$ cat src/rtl/wb_upsize_bridge.sv
// Narrow (16/8-bit) Wishbone classic slave to registered 32-bit Wishbone master bridge.
// Optional one-entry read buffer enabled by defining WB_UPSIZE_READ_CACHE_EN.
module wb_upsize_bridge (
    input  logic        wb_lo_clk_i,
    input  logic        wb_lo_rst_n_i,
    input  logic [15:0] wb_lo_dat_i,
    output logic [15:0] wb_lo_dat_o,
    input  logic [31:0] wb_lo_adr_i,
    input  logic        wb_lo_cyc_i,
    input  logic        wb_lo_stb_i,
    input  logic        wb_lo_we_i,
    input  logic [1:0]  wb_lo_sel_i,
    output logic        wb_lo_ack_o,
    output logic        wb_lo_err_o,
    output logic        wb_lo_rty_o,
    output logic        wb_hi_clk_o,
    output logic        wb_hi_rst_o,
    output logic [31:0] wb_hi_dat_o,
    input  logic [31:0] wb_hi_dat_i,
    output logic [31:0] wb_hi_adr_o,
    output logic        wb_hi_cyc_o,
    output logic        wb_hi_stb_o,
    output logic        wb_hi_we_o,
    output logic [3:0]  wb_hi_sel_o,
    input  logic        wb_hi_ack_i,
    input  logic        wb_hi_err_i,
    input  logic        wb_hi_rty_i,
    input  logic        lo_byte_if_i
);

    // state | meaning
    // IDLE  | waiting for a narrow request
    // BUSY  | hi cycle outstanding, outputs held
    // DONE  | one-cycle lo ack/err/rty pulse
    localparam logic [1:0] ST_IDLE = 2'd0;
    localparam logic [1:0] ST_BUSY = 2'd1;
    localparam logic [1:0] ST_DONE = 2'd2;

    logic [1:0]  state;
    logic        req_byte;
    logic [1:0]  req_lane;
    logic        req_go;
    logic        req_valid;
    logic        cache_hit;
    logic [3:0]  req_sel;
    logic [31:0] req_dat;
    logic [31:0] cache_dat;

    assign wb_hi_clk_o = wb_lo_clk_i;
    assign wb_hi_rst_o = ~wb_lo_rst_n_i;

    function automatic logic [15:0] steer(input logic [31:0] w, input logic [1:0] lane,
                                          input logic byte_mode);
        logic [15:0] r;
        if (byte_mode) begin
            case (lane)
                2'd0:    r = {8'h00, w[7:0]};
                2'd1:    r = {8'h00, w[15:8]};
                2'd2:    r = {8'h00, w[23:16]};
                default: r = {8'h00, w[31:24]};
            endcase
        end else begin
            r = lane[1] ? w[31:16] : w[15:0];
        end
        return r;
    endfunction

    always_comb begin
        req_go    = wb_lo_cyc_i & wb_lo_stb_i;
        req_valid = lo_byte_if_i | (~wb_lo_adr_i[0] & (|wb_lo_sel_i));
        if (lo_byte_if_i) begin
            req_sel = 4'b0001 << wb_lo_adr_i[1:0];
            req_dat = {4{wb_lo_dat_i[7:0]}};
        end else begin
            req_sel = wb_lo_adr_i[1] ? {wb_lo_sel_i, 2'b00} : {2'b00, wb_lo_sel_i};
            req_dat = {2{wb_lo_dat_i}};
        end
`ifdef WB_UPSIZE_READ_CACHE_EN
        // reads always fetch the full word so the buffer can serve any lane later
        if (!wb_lo_we_i) req_sel = 4'b1111;
`endif
    end

`ifdef WB_UPSIZE_READ_CACHE_EN
    logic        cache_vld;
    logic [29:0] cache_tag;

    assign cache_hit = cache_vld & ~wb_lo_we_i & (cache_tag == wb_lo_adr_i[31:2]);

    always_ff @(posedge wb_lo_clk_i or negedge wb_lo_rst_n_i) begin
        if (!wb_lo_rst_n_i) begin
            cache_vld <= 1'b0;
            cache_tag <= '0;
            cache_dat <= '0;
        end else if (state == ST_IDLE && req_go && wb_lo_we_i) begin
            cache_vld <= 1'b0;
        end else if (state == ST_BUSY && wb_lo_cyc_i) begin
            if (wb_hi_err_i) begin
                cache_vld <= 1'b0;
            end else if (wb_hi_ack_i && !wb_hi_rty_i && !wb_hi_we_o) begin
                cache_vld <= 1'b1;
                cache_tag <= wb_hi_adr_o[31:2];
                cache_dat <= wb_hi_dat_i;
            end
        end
    end
`else
    assign cache_hit = 1'b0;
    assign cache_dat = 32'h0;
`endif

    always_ff @(posedge wb_lo_clk_i or negedge wb_lo_rst_n_i) begin
        if (!wb_lo_rst_n_i) begin
            state       <= ST_IDLE;
            req_byte    <= 1'b0;
            req_lane    <= 2'd0;
            wb_hi_cyc_o <= 1'b0;
            wb_hi_stb_o <= 1'b0;
            wb_hi_we_o  <= 1'b0;
            wb_hi_sel_o <= 4'h0;
            wb_hi_adr_o <= 32'h0;
            wb_hi_dat_o <= 32'h0;
            wb_lo_ack_o <= 1'b0;
            wb_lo_err_o <= 1'b0;
            wb_lo_rty_o <= 1'b0;
            wb_lo_dat_o <= 16'h0;
        end else begin
            wb_lo_ack_o <= 1'b0;
            wb_lo_err_o <= 1'b0;
            wb_lo_rty_o <= 1'b0;
            case (state)
                ST_IDLE: begin
                    if (req_go) begin
                        req_byte <= lo_byte_if_i;
                        req_lane <= wb_lo_adr_i[1:0];
                        if (!req_valid) begin
                            wb_lo_err_o <= 1'b1;
                            state       <= ST_DONE;
                        end else if (cache_hit) begin
                            wb_lo_ack_o <= 1'b1;
                            wb_lo_dat_o <= steer(cache_dat, wb_lo_adr_i[1:0], lo_byte_if_i);
                            state       <= ST_DONE;
                        end else begin
                            wb_hi_cyc_o <= 1'b1;
                            wb_hi_stb_o <= 1'b1;
                            wb_hi_we_o  <= wb_lo_we_i;
                            wb_hi_sel_o <= req_sel;
                            wb_hi_adr_o <= {wb_lo_adr_i[31:2], 2'b00};
                            wb_hi_dat_o <= req_dat;
                            state       <= ST_BUSY;
                        end
                    end
                end
                ST_BUSY: begin
                    if (!wb_lo_cyc_i) begin
                        wb_hi_cyc_o <= 1'b0;
                        wb_hi_stb_o <= 1'b0;
                        wb_hi_we_o  <= 1'b0;
                        state       <= ST_IDLE;
                    end else if (wb_hi_ack_i || wb_hi_err_i || wb_hi_rty_i) begin
                        wb_hi_cyc_o <= 1'b0;
                        wb_hi_stb_o <= 1'b0;
                        wb_hi_we_o  <= 1'b0;
                        state       <= ST_DONE;
                        if (wb_hi_err_i) begin
                            wb_lo_err_o <= 1'b1;
                        end else if (wb_hi_rty_i) begin
                            wb_lo_rty_o <= 1'b1;
                        end else begin
                            wb_lo_ack_o <= 1'b1;
                            if (!wb_hi_we_o) wb_lo_dat_o <= steer(wb_hi_dat_i, req_lane, req_byte);
                        end
                    end
                end
                ST_DONE: state <= ST_IDLE;
                default: state <= ST_IDLE;
            endcase
        end
    end

endmodule
$ cat config.mk
export PLATFORM = asap7
export DESIGN_NAME = wb_upsize_bridge
export DESIGN_NICKNAME = d
export VERILOG_FILES = /design/src/rtl/wb_upsize_bridge.sv
export SDC_FILE = /design/constraint.sdc
export NUM_CORES = 1
export LEC_CHECK = 0
export BUFFER_PORTS_ARGS = -buffer_cell BUFx4_ASAP7_75t_R
export CAP_MARGIN = 20
export CORE_UTILIZATION = 46
export CORNER = TC
export DETAILED_ROUTE_END_ITERATION = 8
export PLACE_DENSITY = 0.88
export RECOVER_POWER = 25
export SLEW_MARGIN = 15
export SYNTH_ARGS = -nofsm -noshare
export SYNTH_HDL_FRONTEND = slang
export SYNTH_SLANG_ARGS = --single-unit
export TNS_END_PERCENT = 5
$ cat constraint.sdc
# times in ps, capacitances in fF
create_clock -name wb_lo_clk_i -period 240 [get_ports wb_lo_clk_i]
set_clock_uncertainty 15 [all_clocks]
set_input_delay 36 -clock wb_lo_clk_i [delete_from_list [all_inputs] [get_ports wb_lo_clk_i]]
set_output_delay 36 -clock wb_lo_clk_i [all_outputs]
set_load 3 [all_outputs]
==> out/metrics.cfg, run 1 <==
[setup_path]
critPathMaxStageDelay_ps=74
crit_path_start_kind=flop
path_cells=INVx2 > AND5x2 > NAND3x1 > BUFx6f > OAI21x1
cp_max_fo=10
crit_type=reg2reg
crit_slowest_cell=DFFASRHQNx1
crit_arrival_ps=266
cp.required_ps=258
end_kind=flop

[timing]
hold_viol_final=0
slew_viol_final=77
min_period_ps=248
finalCritPeriodShare=1.04
fmax_mhz=4030
setup_tns_ps=-65.5
relSlewSlack=-0.0380
worst_slew_pin_slew_ps=332
setup_violations=15
rsz0062_at_grt=yes
fin_ws_ps=-8.40
fin_hold_ws_ps=5.37

[drt]
drt_iter0_drc=128
m3_length_um=756
vias_per_cell=6.48
wl_mm=1.56
drt-m2-wl_um=485
num_vias=5240
dr_wl_m4_um=240
firstDrtPassIters=4
wl_per_cell_um=1.93
ant_nets=0
drc=0

[grt]
grt_pass1_wl_mm=2.47
grt_start_max_net_pins=77
gr-total-overflow=0
grt_pass1_vias=5166
track_usage=0.106

[flow_run]
cap_violations=0

[clock_network]
clk_pin_slew_worst_paths_ps=25
cts_buffers=9
clk_latency_ps=52
cts.path.max_buffers=2
htree_levels=3
clockRootBuffer=BUFx4
cts_tree=built

[die]
core_area_um2=130
pin_count=183
die_y_um=13.5
die-area_um2=183
dieWidth_um=13.5
floorplan.initialDensity=0.469
placementRows=42

[cells_and_area]
diodes=0
stdcell_count=809
drive_gt1_frac=0.430
final_cell_area_um2=88.6
final_util=0.679
syn_to_final_growth_pct=44.7
fin_nets=811

[yosys]
syn_inst=453
synth_top_area_frac=0.471
synth-seq-cells=76
yosysSeqAreaShare=0.471
avgSynthCellArea_um2=0.135
synth.area.top_cells=DFFASRHQNx1 (47%), AO21x1 (12%), INVx1 (6.0%)
synth.distinct_cells=29
ys_warn_count=1
netlist_area_um2=61.2
yosys.area.top_type=DFFASRHQNx1

[status]
failed_checks=max-slew violations, negative setup slack
outcome=finished, violations left

[power_and_ir_drop]
pwr-share-comb=0.460
powerDensity_nw_per_um2=15300
power_frac_seq=0.326
switching_share=0.358
power_mw=1.35
clkPwrFrac=0.214
internal_power_mw=0.869
p_sw_mw=0.485
ir_drop_v=0.00605
leakage_nw=70.2

[placed_design]
post-place-ws_ps=-7.51
io_buffer_count=180
dp_cells=772
gp_congestion=0.585
place_area_um2=84.7
hpwl_mm=1.22

[min_path]
min_path_type=in2reg

[state kept, by name, indices dropped and copies added, names as in the netlist]
register / flops
req_byte: 1
req_lane: 2
state: 2
wb_hi_adr_o: 30
wb_hi_dat_o: 16
wb_hi_sel_o: 4
wb_hi_stb_o: 1
wb_hi_we_o: 1
wb_lo_ack_o: 1
wb_lo_dat_o: 16
wb_lo_err_o: 1
wb_lo_rty_o: 1
[timing repair]
action	CTS	global route
gates cloned	0	0
pin swaps	2	2
hold endpoints to repair	28	0
setup buffers	4	1
hold buffers	16	0
gates resized for setup	3	9
endpoints found under the setup margin	17	43
[area by class of cell]
| cell class | count | area [um2] |
|---|---|---|
| Clock inverter | 4 | 0.350 |
| Tie cell | 78 | 3.41 |
| Fill cell | 616 | 41.9 |
| Tap cell | 84 | 2.45 |
| Sequential cell | 76 | 28.8 |
| Inverter | 84 | 3.70 |
| Timing Repair Buffer | 230 | 23.4 |
| Multi-Input combinational cell | 239 | 24.7 |
| Clock buffer | 14 | 1.75 |
[power groups by stage]
stage                     logic, mW  registers (mW)  clock network, mW
after global routing          0.647           0.445              0.304
after detailed placement      0.611           0.451             0.0137
final                         0.622           0.442              0.290
after global placement        0.604           0.450             0.0137
after floorplan               0.380           0.444             0.0106
after CTS                     0.622           0.442              0.287
[synth_stat cells]
master	number
OAI21x1	18
AND4x1	3
NAND2x2	1
AO32x1	1
AOI211x1	8
TIELOx1	1
TIEHIx1	1
AND5x2	1
AO31x2	8
AND4x2	1
OR2x2	3
INVx1	84
BUFx6f	4
OR3x1	9
OA21x2	21
AND3x1	38
NAND2x1	1
OAI22x1	1
AO21x2	2
BUFx3	5
AND5x1	9
DFFASRHQNx1	76
AO21x1	85
NAND3x1	1
OA211x2	2
BUFx2	43
OR5x1	1
NOR2x1	4
AND2x2	21
[metal layers]
| layer | GRT usage | share of wire |
|---|---|---|
| M2 | 0.211 | 0.31 |
| M3 | 0.213 | 0.49 |
| M4 | 0.0598 | 0.15 |
| M5 | 0.0344 | 0.049 |
| M6 | 0 | 0 |
| M7 | 0 | 0 |
[layout by cell type, fill, tap and decap left out, drive strengths merged, types with 8 or more instances in the layout]
cell type	instances
AOI211	8
AO31	8
AND3	38
INV	88
DFFASRHQN	76
BUF	244
OR3	9
AND2	21
TIEHI	76
AND5	10
AO21	87
OA21	21
OAI21	18
[cell families (layout without fill, tap and decap cells)]
| logic type | Yosys count | count (layout) | share of synthesized area |
|---|---|---|---|
| other | 2 | 78 | 0.00143 |
| AOI/OAI and AO/OA | 146 | 146 | 0.256 |
| and+or+nand+nor | 93 | 93 | 0.144 |
| buffers and inverters | 136 | 332 | 0.128 |
| DFF | 76 | 76 | 0.471 |
[worst paths after layout]
path / start / end / slack (ps) / cells past startpoint
min in group asynchronous: wb_lo_rst_n_i / wb_lo_dat_o[1] / 76 / 3
setup reg to reg: state[0] / wb_lo_dat_o[2] / -8 / 5
hold / removal: wb_lo_adr_i[21] / wb_hi_adr_o[21] / 5 / 3
hold reg to reg: wb_hi_stb_o / wb_hi_stb_o / 43 / 1
setup / recovery: state[0] / wb_lo_dat_o[2] / -8 / 5
max in group asynchronous: wb_lo_rst_n_i / wb_hi_adr_o[3] / 68 / 3
[worst max-delay path: cells and delay by family (launching register included)]
family                 cells  cell delay [ps]
AO/OA/AOI/OAI              1               15
buffers and inverters      2               52
flip-flops                 1               74
AND/OR/NAND/NOR            2               73
No activity file was read; power rests on OpenSTA's default activity.
==> run 2, diff against run 1 <==
--- a/config.mk
+++ b/config.mk
@@ -5,12 +5,14 @@
 export SDC_FILE = /design/constraint.sdc
 export NUM_CORES = 1
 export LEC_CHECK = 0
+export ABC_AREA = 1
 export BUFFER_PORTS_ARGS = -buffer_cell BUFx4_ASAP7_75t_R
 export CAP_MARGIN = 20
+export CORE_ASPECT_RATIO = 0.75
 export CORE_UTILIZATION = 46
 export CORNER = TC
 export DETAILED_ROUTE_END_ITERATION = 8
-export PLACE_DENSITY = 0.88
+export PLACE_DENSITY = 0.87
 export RECOVER_POWER = 25
 export SLEW_MARGIN = 15
 export SYNTH_ARGS = -nofsm -noshare
==> out/metrics.cfg, run 2 <==
[cells_and_area]
largestRegisters=wb_hi_adr_o (30), wb_hi_dat_o (16), wb_lo_dat_o (16)
largest_reg_flops=30
fin_nets=903
stdcell_count=891
final_cell_area_um2=93.2
drive_gt1_frac=0.378
largest-register=wb_hi_adr_o
mostFrequentLayoutCell=BUFx4
final_cell_mix=BUFx4 (186), INVx1 (135), OAI21x1 (84)
diodes=0
syn_to_final_growth_pct=46.7
final_util=0.691

[setup_path]
crit_path_start_kind=flop
cp_max_fo=30
crit_slowest_cell=DFFASRHQNx1
cp_top_family=flip-flops
end_kind=flop
crit_type=reg2reg
path_cells=NAND2x1 > NOR2x2 > NAND2x2 > BUFx10 > BUFx3 > OAI21x1
cp.required_ps=259
crit_arrival_ps=262
critPathMaxStageDelay_ps=70
cp_num_buf_inv=2

[yosys]
netlist_area_um2=63.5
synth_flop_cell=DFFASRHQNx1
synth.area.top_cells=DFFASRHQNx1 (45%), OAI21x1 (15%), NAND2x1 (9.6%)
yosysSeqAreaShare=0.454
synthTopCellsByCount=INVx1 (136), OAI21x1 (84), DFFASRHQNx1 (76), NAND2x1 (70), NOR2x1 (39)
async_flop_share=1.00
yosys.area.top_type=DFFASRHQNx1
ys_warn_count=1
avgSynthCellArea_um2=0.127
synth.distinct_cells=26
synth_top_area_frac=0.454
synth-seq-cells=76
synth.most_common_cell=INVx1
syn_inst=501

[power_and_ir_drop]
ir_drop_v=0.00547
leakage_nw=73.4
power_mw=1.49
powerDensity_nw_per_um2=16000

[placed_design]
post-place-ws_ps=-21.8
place_area_um2=87.9
gp_congestion=0.549
io_buffer_count=180
hpwl_mm=1.10
dp_cells=829

[die]
die_y_um=12.2
core_area_um2=135
placementRows=37
pin_count=183
dieWidth_um=15.6
die-area_um2=190
floorplan.initialDensity=0.471

[flow_run]
cap_violations=0

[timing]
slew_viol_final=77
hold_viol_final=0
min_period_ps=242
relSlewSlack=-0.247
finalCritPeriodShare=1.01
setup_tns_ps=-10.8
rsz0062_at_grt=yes
fin_ws_ps=-2.22
worst_slew_pin_slew_ps=399
fin_hold_ws_ps=7.27
setup_violations=7
fmax_mhz=4130

[grt]
track_usage=0.0932
grt_pass1_wl_mm=2.30
gr-total-overflow=0
grt_pass1_vias=5088
grt_start_max_net_pins=77

[clock_network]
clockRootBuffer=BUFx4
clk_latency_ps=59
cts_tree=built
cts.path.max_buffers=2
htree_levels=3
clk_pin_slew_worst_paths_ps=25
cts_buffers=9

[drt]
firstDrtPassIters=3
drt-m2-wl_um=458
m3_length_um=664
drc=0
ant_nets=0
vias_per_cell=5.60
wl_mm=1.37
drt_iter0_drc=70
wl_per_cell_um=1.53
num_vias=4986
dr_wl_m4_um=150

[status]
outcome=finished, violations left
failed_checks=max-slew violations, negative setup slack

[min_path]
min_path_type=in2reg

-- run 2: changes by cell type in the layout (fill, tap and decap cells not counted), moves of 8 or more --
cell      change
AOI211x1      -8
AND3x1       -37
BUFx3        +10
OAI21x1      +66
AO21x1       -66
INVx1        +53
AND5x1        -8
NOR2x1       +33
BUFx2        +30
OA21x2       -21
AND2x2       -10
NAND2x1      +66
AO31x2        -8
-- run 2: final cells by class --
cell class	count	area [um2]
clock buffer	15	1.65
inverter	139	6.18
fill	631	41.7
timing repair buffer	262	25.8
multi-input combinational	243	24.8
sequential	76	28.8
tie	78	3.41
tap	74	2.16
clock inverter	4	0.379
-- run 2: path summary, 6_finish.rpt --
kind,from,to,slack (ps),depth (start not counted)
setup / recovery,state[1],wb_hi_adr_o[5],-2,6
hold / removal,wb_lo_dat_i[10],wb_hi_dat_o[26],7,4
min in group asynchronous,wb_lo_rst_n_i,wb_lo_dat_o[6],53,3
max in group asynchronous,wb_lo_rst_n_i,state[0],41,3
hold reg to reg,wb_lo_dat_o[1],wb_lo_dat_o[1],40,1
setup reg to reg,state[1],wb_hi_adr_o[5],-2,6
-- run 2: worst min-delay path, stage by stage --
cell and delay (ps):
BUFx4 22, NOR2x1 9, AO21x1 16, OAI21x1 9
-- run 2: timing repair --
action | 4_1_cts | 5_1_grt
setup endpoints to repair | 68 | 42
hold buffers | 44 | 0
pin swaps | 0 | 1
gates resized for setup | 7 | 4
setup buffers | 2 | 0
endpoints found under the hold margin | 46 | 0
-- run 2: cell families (layout without fill, tap and decap cells) --
logic type | count (synthesis) | count (layout) | share of synthesized area
AO/OA/AOI/OAI | 110 | 110 | 0.194
buffers and inverters | 180 | 420 | 0.161
AND/OR/NAND/NOR | 133 | 133 | 0.190
flip-flops | 76 | 76 | 0.454
other | 2 | 78 | 0.00138
-- run 2: layer usage --
layer / vias up / global-route usage / share of wire
M7: - / 0 / 0
M5: 0 / 0.0403 / 0.069
M1: 1987 / - / -
M2: 2549 / 0.189 / 0.34
M3: 338 / 0.188 / 0.49
M4: 112 / 0.0414 / 0.11
M6: 0 / 0 / 0
-- run 2: report_power, final --
group	leakage (nW)	switching, mW	internal [mW]
combinational	57.7	0.382	0.339
clock	2.49	0.150	0.130
sequential	13.2	0.0434	0.447
total	73.4	0.575	0.917
==> run 3, diff against run 2 <==
--- a/config.mk
+++ b/config.mk
@@ -12,6 +12,7 @@
 export CORE_UTILIZATION = 46
 export CORNER = TC
 export DETAILED_ROUTE_END_ITERATION = 8
+export MAX_ROUTING_LAYER = M5
 export PLACE_DENSITY = 0.87
 export RECOVER_POWER = 25
 export SLEW_MARGIN = 15
==> out/metrics.cfg, run 3 (synthesis results as in run 2) <==
[die]
die-area_um2=190
floorplan.initialDensity=0.471
dieWidth_um=15.6
die_y_um=12.2
pin_count=183
core_area_um2=135
placementRows=37

[cells_and_area]
diodes=0
largest_reg_flops=30
syn_to_final_growth_pct=50.6
fin_nets=924
final_cell_mix=BUFx4 (188), INVx1 (134), OAI21x1 (84)
largestRegisters=wb_hi_adr_o (30), wb_hi_dat_o (16), wb_lo_dat_o (16)
final_cell_area_um2=95.7
drive_gt1_frac=0.397
largest-register=wb_hi_adr_o
mostFrequentLayoutCell=BUFx4

[drt]
wl_mm=1.52
num_vias=5186
m3_length_um=750
wl_per_cell_um=1.66
drt-m2-wl_um=511
drt_iter0_drc=109
highest-signal-layer=M5
dr_wl_m4_um=158
vias_per_cell=5.69
firstDrtPassIters=3
ant_nets=0
drc=0

[placed_design]
place_area_um2=87.5
post-place-ws_ps=-23.3
hpwl_mm=1.13
io_buffer_count=180
gp_congestion=0.616

[status]
outcome=finished, violations left
failed_checks=max-slew violations, negative setup slack

[timing]
hold_viol_final=0
finalCritPeriodShare=1.02
slew_viol_final=77
min_period_ps=245
fmax_mhz=4070
rsz0062_at_grt=yes
fin_hold_ws_ps=2.94
setup_violations=37
setup_tns_ps=-138
relSlewSlack=-0.160
worst_slew_pin_slew_ps=371
fin_ws_ps=-5.47

[clock_network]
cts_buffers=9
clk_latency_ps=61
cts.path.max_buffers=2
clk_pin_slew_worst_paths_ps=24
htree_levels=3
cts_tree=built
clockRootBuffer=BUFx4

[power_and_ir_drop]
ir_drop_v=0.00415
leakage_nw=77.6
powerDensity_nw_per_um2=15800

[setup_path]
crit_path_start_kind=flop
crit_arrival_ps=269
cp_max_fo=14
r2r_setup_slack_ps=-5
crit_type=reg2reg
cp.required_ps=263
end_kind=flop

[grt]
grt_pass1_vias=5090
grt_start_max_net_pins=77
grt_pass1_wl_mm=2.42
track_usage=0.129
gr-total-overflow=0

[min_path]
min_path_type=in2reg

[flow_run]
cap_violations=0

[run 3: changes by cell type in the layout (fill, tap and decap cells not counted), moves of 2 or more]
cell     delta
INVx4       -3
INVx3       +3
BUFx2      +17
NAND2x2     +2
BUFx12f     +3
BUFx4       +2
NAND2x1     -2
BUFx16f     +2
[run 3: critical path, cell delays in order, from the launching register on]
cell,delay (ps)
DFFASRHQNx1,66
NAND2x1,27
NOR2x2,19
NAND2x2,17
BUFx6f,25
BUFx12f,23
NAND2x1,14
OAI21x1,9
[run 3: path summary, 6_finish.rpt]
check / start / cells after the start / end
max reg2reg: state[0] / 7 / wb_hi_dat_o[26]
max: state[0] / 7 / wb_hi_dat_o[26]
min reg2reg: wb_lo_dat_o[5] / 1 / wb_lo_dat_o[5]
max in group asynchronous: wb_lo_rst_n_i / 3 / state[1]
min: wb_lo_dat_i[14] / 4 / wb_hi_dat_o[30]
min in group asynchronous: wb_lo_rst_n_i / 3 / wb_lo_dat_o[2]
[run 3: repair_timing]
action | CTS | global route
setup buffers | 5 | 1
pin swaps | 2 | 2
setup endpoints to repair | 70 | 66
resized for setup | 10 | 5
gates cloned | 3 | 0
hold endpoints to repair | 52 | 17
hold buffers | 45 | 17
[run 3: final cells by class]
cell class | instances | area [um2]
Clock buffer | 16 | 1.84
Tie cell | 78 | 3.41
Clock inverter | 3 | 0.219
Multi-Input combinational cell | 243 | 24.9
Inverter | 139 | 6.20
Fill cell | 660 | 39.2
Sequential cell | 76 | 28.8
Tap cell | 74 | 2.16
Timing Repair Buffer | 283 | 28.2
[run 3: through the flow]
step	std cells	power [mW]	utilization
2_1_floorplan	577	0.954	-
3_3_place_gp	825	1.21	0.649
3_5_place_dp	825	1.22	0.649
4_1_cts	894	1.51	0.699
5_1_grt	912	1.57	0.710
6_report	912	1.52	0.710
[run 3: where the power goes]
part	switching, mW	internal (mW)
combinational	0.390	0.348
sequential	0.0434	0.448
clock	0.144	0.143
[run 3: per-layer routing]
metal	vias to the layer above	track usage
M4	112	0.0488
M6	0	-
M7	-	-
M2	2698	0.204
M3	347	0.199
M5	0	0.0369
M1	2029	-
